===== src/rtl/uart_pkg.sv =====
// uart_pkg: definitions shared by the UART receiver and transmitter.
//   - uart_state_e   : receiver state encoding
//   - UART_DATA_BITS : payload bits per frame (8N1)
//   - UART_CLKS_PER_BIT : default bit period in clk cycles, shared with the transmitter
`timescale 1ns/1ps
package uart_pkg;

    localparam int unsigned UART_DATA_BITS    = 8;
    localparam int unsigned UART_CLKS_PER_BIT = 16;

    typedef enum logic [2:0] {
        StIdle  = 3'd0,
        StStart = 3'd1,
        StData  = 3'd2,
        StStop  = 3'd3,
        StBreak = 3'd4
    } uart_state_e;

endpackage


===== src/rtl/uart_sync.sv =====
// uart_sync: multi-flop synchroniser for a single asynchronous input.
//   clk   in  sampling clock
//   rst_n in  asynchronous active-low reset; every stage resets to 1
//   d     in  asynchronous input
//   q     out synchronised output (SYNC_STAGES cycles of latency)
// Resetting to 1 matches an idle-high serial line, so leaving reset never looks like an edge.
`timescale 1ns/1ps
module uart_sync #(
    parameter int unsigned SYNC_STAGES = 2
) (
    input  logic clk,
    input  logic rst_n,
    input  logic d,
    output logic q
);

    logic [SYNC_STAGES-1:0] sync_q;

    always_ff @(posedge clk or negedge rst_n) begin
        if (!rst_n) begin
            sync_q <= '1;
        end else begin
            sync_q <= {sync_q[SYNC_STAGES-2:0], d};
        end
    end

    assign q = sync_q[SYNC_STAGES-1];

endmodule


===== src/rtl/uart_rx.sv =====
// uart_rx: 8N1 UART frame receiver, LSB first, idle-high line.
//   clk       in   system clock, all logic on posedge
//   rst_n     in   asynchronous active-low reset
//   rx        in   serial line, asynchronous to clk
//   data      out  last correctly received byte
//   valid     out  one-cycle pulse, data updated this cycle
//   frame_err out  one-cycle pulse, stop bit sampled low
//   busy      out  high while a frame is in progress
// The start bit is re-checked at its middle to reject glitches; from there every bit is
// sampled one full bit period later, i.e. at its own middle.
`timescale 1ns/1ps
module uart_rx
    import uart_pkg::*;
#(
    parameter int unsigned CLKS_PER_BIT = UART_CLKS_PER_BIT,
    parameter int unsigned SYNC_STAGES  = 2
) (
    input  logic       clk,
    input  logic       rst_n,
    input  logic       rx,
    output logic [7:0] data,
    output logic       valid,
    output logic       frame_err,
    output logic       busy
);

    localparam int unsigned CNT_W = $clog2(CLKS_PER_BIT);
    localparam logic [CNT_W-1:0] CNT_HALF = CNT_W'(CLKS_PER_BIT / 2 - 1);
    localparam logic [CNT_W-1:0] CNT_FULL = CNT_W'(CLKS_PER_BIT - 1);
    localparam logic [2:0]       BIT_LAST = 3'(UART_DATA_BITS - 1);

    logic rx_s;

    uart_sync #(
        .SYNC_STAGES(SYNC_STAGES)
    ) u_sync (
        .clk  (clk),
        .rst_n(rst_n),
        .d    (rx),
        .q    (rx_s)
    );

    uart_state_e                state_q, state_d;
    logic [CNT_W-1:0]           clk_cnt_q, clk_cnt_d;
    logic [2:0]                 bit_idx_q, bit_idx_d;
    logic [UART_DATA_BITS-1:0]  shift_q, shift_d;
    logic [UART_DATA_BITS-1:0]  data_q, data_d;
    logic                       valid_q, valid_d;
    logic                       frame_err_q, frame_err_d;

    always_ff @(posedge clk or negedge rst_n) begin
        if (!rst_n) begin
            state_q     <= StIdle;
            clk_cnt_q   <= '0;
            bit_idx_q   <= '0;
            shift_q     <= '0;
            data_q      <= '0;
            valid_q     <= 1'b0;
            frame_err_q <= 1'b0;
        end else begin
            state_q     <= state_d;
            clk_cnt_q   <= clk_cnt_d;
            bit_idx_q   <= bit_idx_d;
            shift_q     <= shift_d;
            data_q      <= data_d;
            valid_q     <= valid_d;
            frame_err_q <= frame_err_d;
        end
    end

    always_comb begin
        state_d     = state_q;
        clk_cnt_d   = clk_cnt_q + CNT_W'(1);
        bit_idx_d   = bit_idx_q;
        shift_d     = shift_q;
        data_d      = data_q;
        valid_d     = 1'b0;
        frame_err_d = 1'b0;

        unique case (state_q)
            StIdle: begin
                clk_cnt_d = '0;
                if (!rx_s) begin
                    state_d = StStart;
                end
            end

            StStart: begin
                if (clk_cnt_q == CNT_HALF) begin
                    clk_cnt_d = '0;
                    bit_idx_d = '0;
                    // Line back high at mid start bit: treat as a glitch, no outputs.
                    state_d   = rx_s ? StIdle : StData;
                end
            end

            StData: begin
                if (clk_cnt_q == CNT_FULL) begin
                    clk_cnt_d = '0;
                    shift_d   = {rx_s, shift_q[UART_DATA_BITS-1:1]};
                    if (bit_idx_q == BIT_LAST) begin
                        bit_idx_d = '0;
                        state_d   = StStop;
                    end else begin
                        bit_idx_d = bit_idx_q + 3'd1;
                    end
                end
            end

            StStop: begin
                if (clk_cnt_q == CNT_FULL) begin
                    clk_cnt_d = '0;
                    if (rx_s) begin
                        // IDLE is re-entered at mid stop bit so a back-to-back start is caught.
                        data_d  = shift_q;
                        valid_d = 1'b1;
                        state_d = StIdle;
                    end else begin
                        frame_err_d = 1'b1;
                        state_d     = StBreak;
                    end
                end
            end

            StBreak: begin
                // Hold off until the line returns high so a held-low line cannot retrigger.
                clk_cnt_d = '0;
                if (rx_s) begin
                    state_d = StIdle;
                end
            end

            default: begin
                clk_cnt_d = '0;
                bit_idx_d = '0;
                state_d   = StIdle;
            end
        endcase
    end

    assign data      = data_q;
    assign valid     = valid_q;
    assign frame_err = frame_err_q;
    assign busy      = (state_q != StIdle);

endmodule


===== config.mk =====
export PLATFORM = ihp-sg13g2
export DESIGN_NAME = uart_rx
export DESIGN_NICKNAME = d
export VERILOG_FILES = /design/src/rtl/uart_pkg.sv /design/src/rtl/uart_sync.sv /design/src/rtl/uart_rx.sv
export SDC_FILE = /design/constraint.sdc
export NUM_CORES = 1
export LEC_CHECK = 0
export BUFFER_PORTS_ARGS = -buffer_cell sg13g2_buf_4
export CORE_UTILIZATION = 50
export DETAILED_ROUTE_END_ITERATION = 8
export PLACE_DENSITY_LB_ADDON = 0.15
export SYNTH_ARGS = -nofsm -noshare
export SYNTH_HDL_FRONTEND = slang
export SYNTH_SLANG_ARGS = --single-unit
export TNS_END_PERCENT = 30

===== constraint.sdc =====
create_clock -name clk -period 2.97 [get_ports clk]
set_clock_uncertainty 0.2 [all_clocks]
set_input_delay 0.1485 -clock clk [delete_from_list [all_inputs] [get_ports clk]]
set_output_delay 0.1485 -clock clk [all_outputs]
set_load 0.02 [all_outputs]

==> results.sh <==
export IMPL_outcome="finished, final reports clean"
export IMPL_overflow=0
export IMPL_antenna_found_initial=0
export IMPL_start_kind="flip-flop"
export IMPL_endpoint_kind="flip-flop"
export IMPL_p_leak_nw=123
export IMPL_viasPerCell=6.08
export IMPL_drt_iter0_drc=26
export IMPL_final_cells=139
export IMPL_path_class="reg -> reg"
export IMPL_clockBufferDepth=2
export IMPL_timing_final_crit_period_ps=1540
export IMPL_p_int_uw=717
export IMPL_worstPathRequired_ps=2880
export IMPL_numPortBuffers=13
export IMPL_combPwrFrac=0.128
export IMPL_synth_warnings=1
export IMPL_placed_cells=125
export IMPL_post_synth_cell_area_avg_sq_um=21.8
export IMPL_wl_um=3180
export IMPL_syn_to_final_growth_pct=13.4
export IMPL_period_share=0.519
export IMPL_synthesis_nets=112
export IMPL_grt_pass1_wl_um=5560
export IMPL_route_detailed_drc=0
export IMPL_nFillCells=221
export IMPL_ys_seq_area_frac=0.619
export IMPL_power_frac_clock=0.163
export IMPL_syn_cell_area_sq_mm=0.00238
export IMPL_synth_cells=109
export IMPL_cp_max_fo=8
export IMPL_grt_usage=0.0485
export IMPL_cts_sinks=30
export IMPL_worst_ir_drop_vdd_mv=2.81
export IMPL_min_path_type="reg -> reg"
export IMPL_antenna_cells=0
export IMPL_drtAntennaViolNets=0
export IMPL_synthDistinctLibCells=26
export IMPL_grt_setup_unrepaired="false"
export IMPL_wl_per_cell_um=22.9
export IMPL_cts_resized=0
export IMPL_seqPwrFrac=0.709
export IMPL_layout_common_cells="30 x dfrbpq_1, 16 x mux2_1, 13 x buf_4"
export IMPL_start_util=0.538
export IMPL_drv_fanout=0
export IMPL_hpwl_um=2340
export IMPL_htree_num_levels=3
export IMPL_grt_pass1_vias=965
export IMPL_finalSetupViolCount=0
export IMPL_cts_made_buffers=9
export IMPL_clockRootBuffer="buf_2"
export IMPL_hold_violations=0
export IMPL_gp_congestion=0.465
export IMPL_tapCellCount=0
export IMPL_clk_pin_slew_ps=50
export IMPL_maxCapViolations=0
export IMPL_max_freq_mhz=648
export IMPL_tightest_slew_ps=283
export IMPL_io_pins=14
export IMPL_switching_share=0.198
export IMPL_slew_headroom=0.887
export IMPL_coreArea_sq_mm=0.00441
export IMPL_vias=845
export IMPL_grt_max_degree=9
export IMPL_num_rows=17
export IMPL_final_layout_size_suffix_gt1_frac=0.180
export IMPL_drv_slew=0
export IMPL_dpl_worst_slack_ps=1430
export IMPL_cts_hold_buf=3
export IMPL_die_width_um=104
export IMPL_dr_pass1_iters=3
export IMPL_die_area_sq_mm=0.0108
export IMPL_power_density_mw_per_mm2=332
export IMPL_place_area_sq_mm=0.00255
export IMPL_final_setup_tns_ps=0
export IMPL_crit_arrival_ps=1450
export IMPL_cts_setup_buffers=0
export IMPL_insertion_delay_ps=220
export IMPL_cts_tree="done"
export IMPL_utilization=0.611
export IMPL_power_switching_uw=177
export IMPL_mostFrequentLayoutCell="dfrbpq_1"
export IMPL_final_area_sq_mm=0.00269
export IMPL_fin_nets=142
export IMPL_die_h_um=104
export IMPL_ys_ff_latch=30
export IMPL_timing_final_ws_setup_ps=1430
final cells by class:
type                       instances  area, sq um  area share
inverter                           4         21.8     0.00808
timing repair buffer              24          296       0.110
sequential                        30         1470       0.545
multi-input combinational         70          815       0.302
clock buffer                       9         81.6      0.0303
clock inverter                     2         10.9     0.00404
cell families (layout without fill, tap and decap cells):
family | count (synthesis) | in the layout | synth area share
compound gates | 14 | 14 | 0.0565
simple gates | 38 | 38 | 0.152
buf+inv | 9 | 39 | 0.0382
mux | 16 | 16 | 0.122
flops | 30 | 30 | 0.619
xor+xnor | 2 | 2 | 0.0122
critical path: stages, from the launching register on:
cell and delay (ps):
dfrbpq_1 230, nand3_1 280, nor3_2 170, and2_1 130, buf_1 200, mux2_1 210
per-stage QoR:
step	hold slack (ps)	power (mW)
6_report	121	0.894
5_1_grt	140	0.935
4_1_cts	126	0.900
3_5_place_dp	-9.21	0.752
3_3_place_gp	-14.6	0.748
2_1_floorplan	-16.4	0.722
path summary, 6_finish.rpt:
path,from,end,slack (ps),cells past startpoint
min in group asynchronous,rst_n,shift_q[5],270,2
max in group asynchronous,rst_n,data[1],1780,4
max reg2reg,clk_cnt_q[0],data[1],1430,5
min,bit_idx_q[1],bit_idx_q[1],120,2
max,clk_cnt_q[0],data[1],1430,5
min reg2reg,bit_idx_q[1],bit_idx_q[1],120,2
cells in the mapped netlist:
cell type  count  share of area
nor2b_1        4          0.015
a21oi_1        5          0.019
mux2_1        16           0.12
xor2_1         1         0.0061
nand3_1        4          0.015
dfrbpq_1      30           0.62
buf_1          1         0.0031
nand2_1        7          0.021
and2_1         4          0.015
nor4_1         1         0.0046
nor3_1         4          0.015
buf_4          2          0.012
nand2b_1       4          0.015
buf_8          1         0.0099
xnor2_1        1         0.0061
or2_1          2         0.0076
a221oi_1       1         0.0061
nand2b_2       1         0.0061
nand3b_1       2          0.011
nor3_2         2          0.014
inv_1          4         0.0092
o21ai_1        7          0.027
a22oi_1        1         0.0046
buf_2          1         0.0038
and3_1         1         0.0053
nor2_1         2         0.0061
sequential cells by signal (all words and copies together) (netlist names):
name           count
u_sync.sync_q      2
valid              1
state_q            3
data               8
frame_err          1
clk_cnt_q          4
bit_idx_q          3
shift_q            8
power groups by stage:
stage               sequential (mW)  combinational, mW  clock, mW
finish                        0.634              0.115      0.145
global route                  0.636              0.130      0.169
CTS                           0.633              0.115      0.151
detailed placement            0.640              0.112          0
global placement              0.638              0.110          0
floorplan                     0.632             0.0907          0
routing by layer:
metal	GRT usage	routed length, um
Metal5	0	0
Metal2	0.112	1530
Metal3	0.0848	1620
Metal4	0	32
Note: power is estimated with default switching activity, not from simulation.
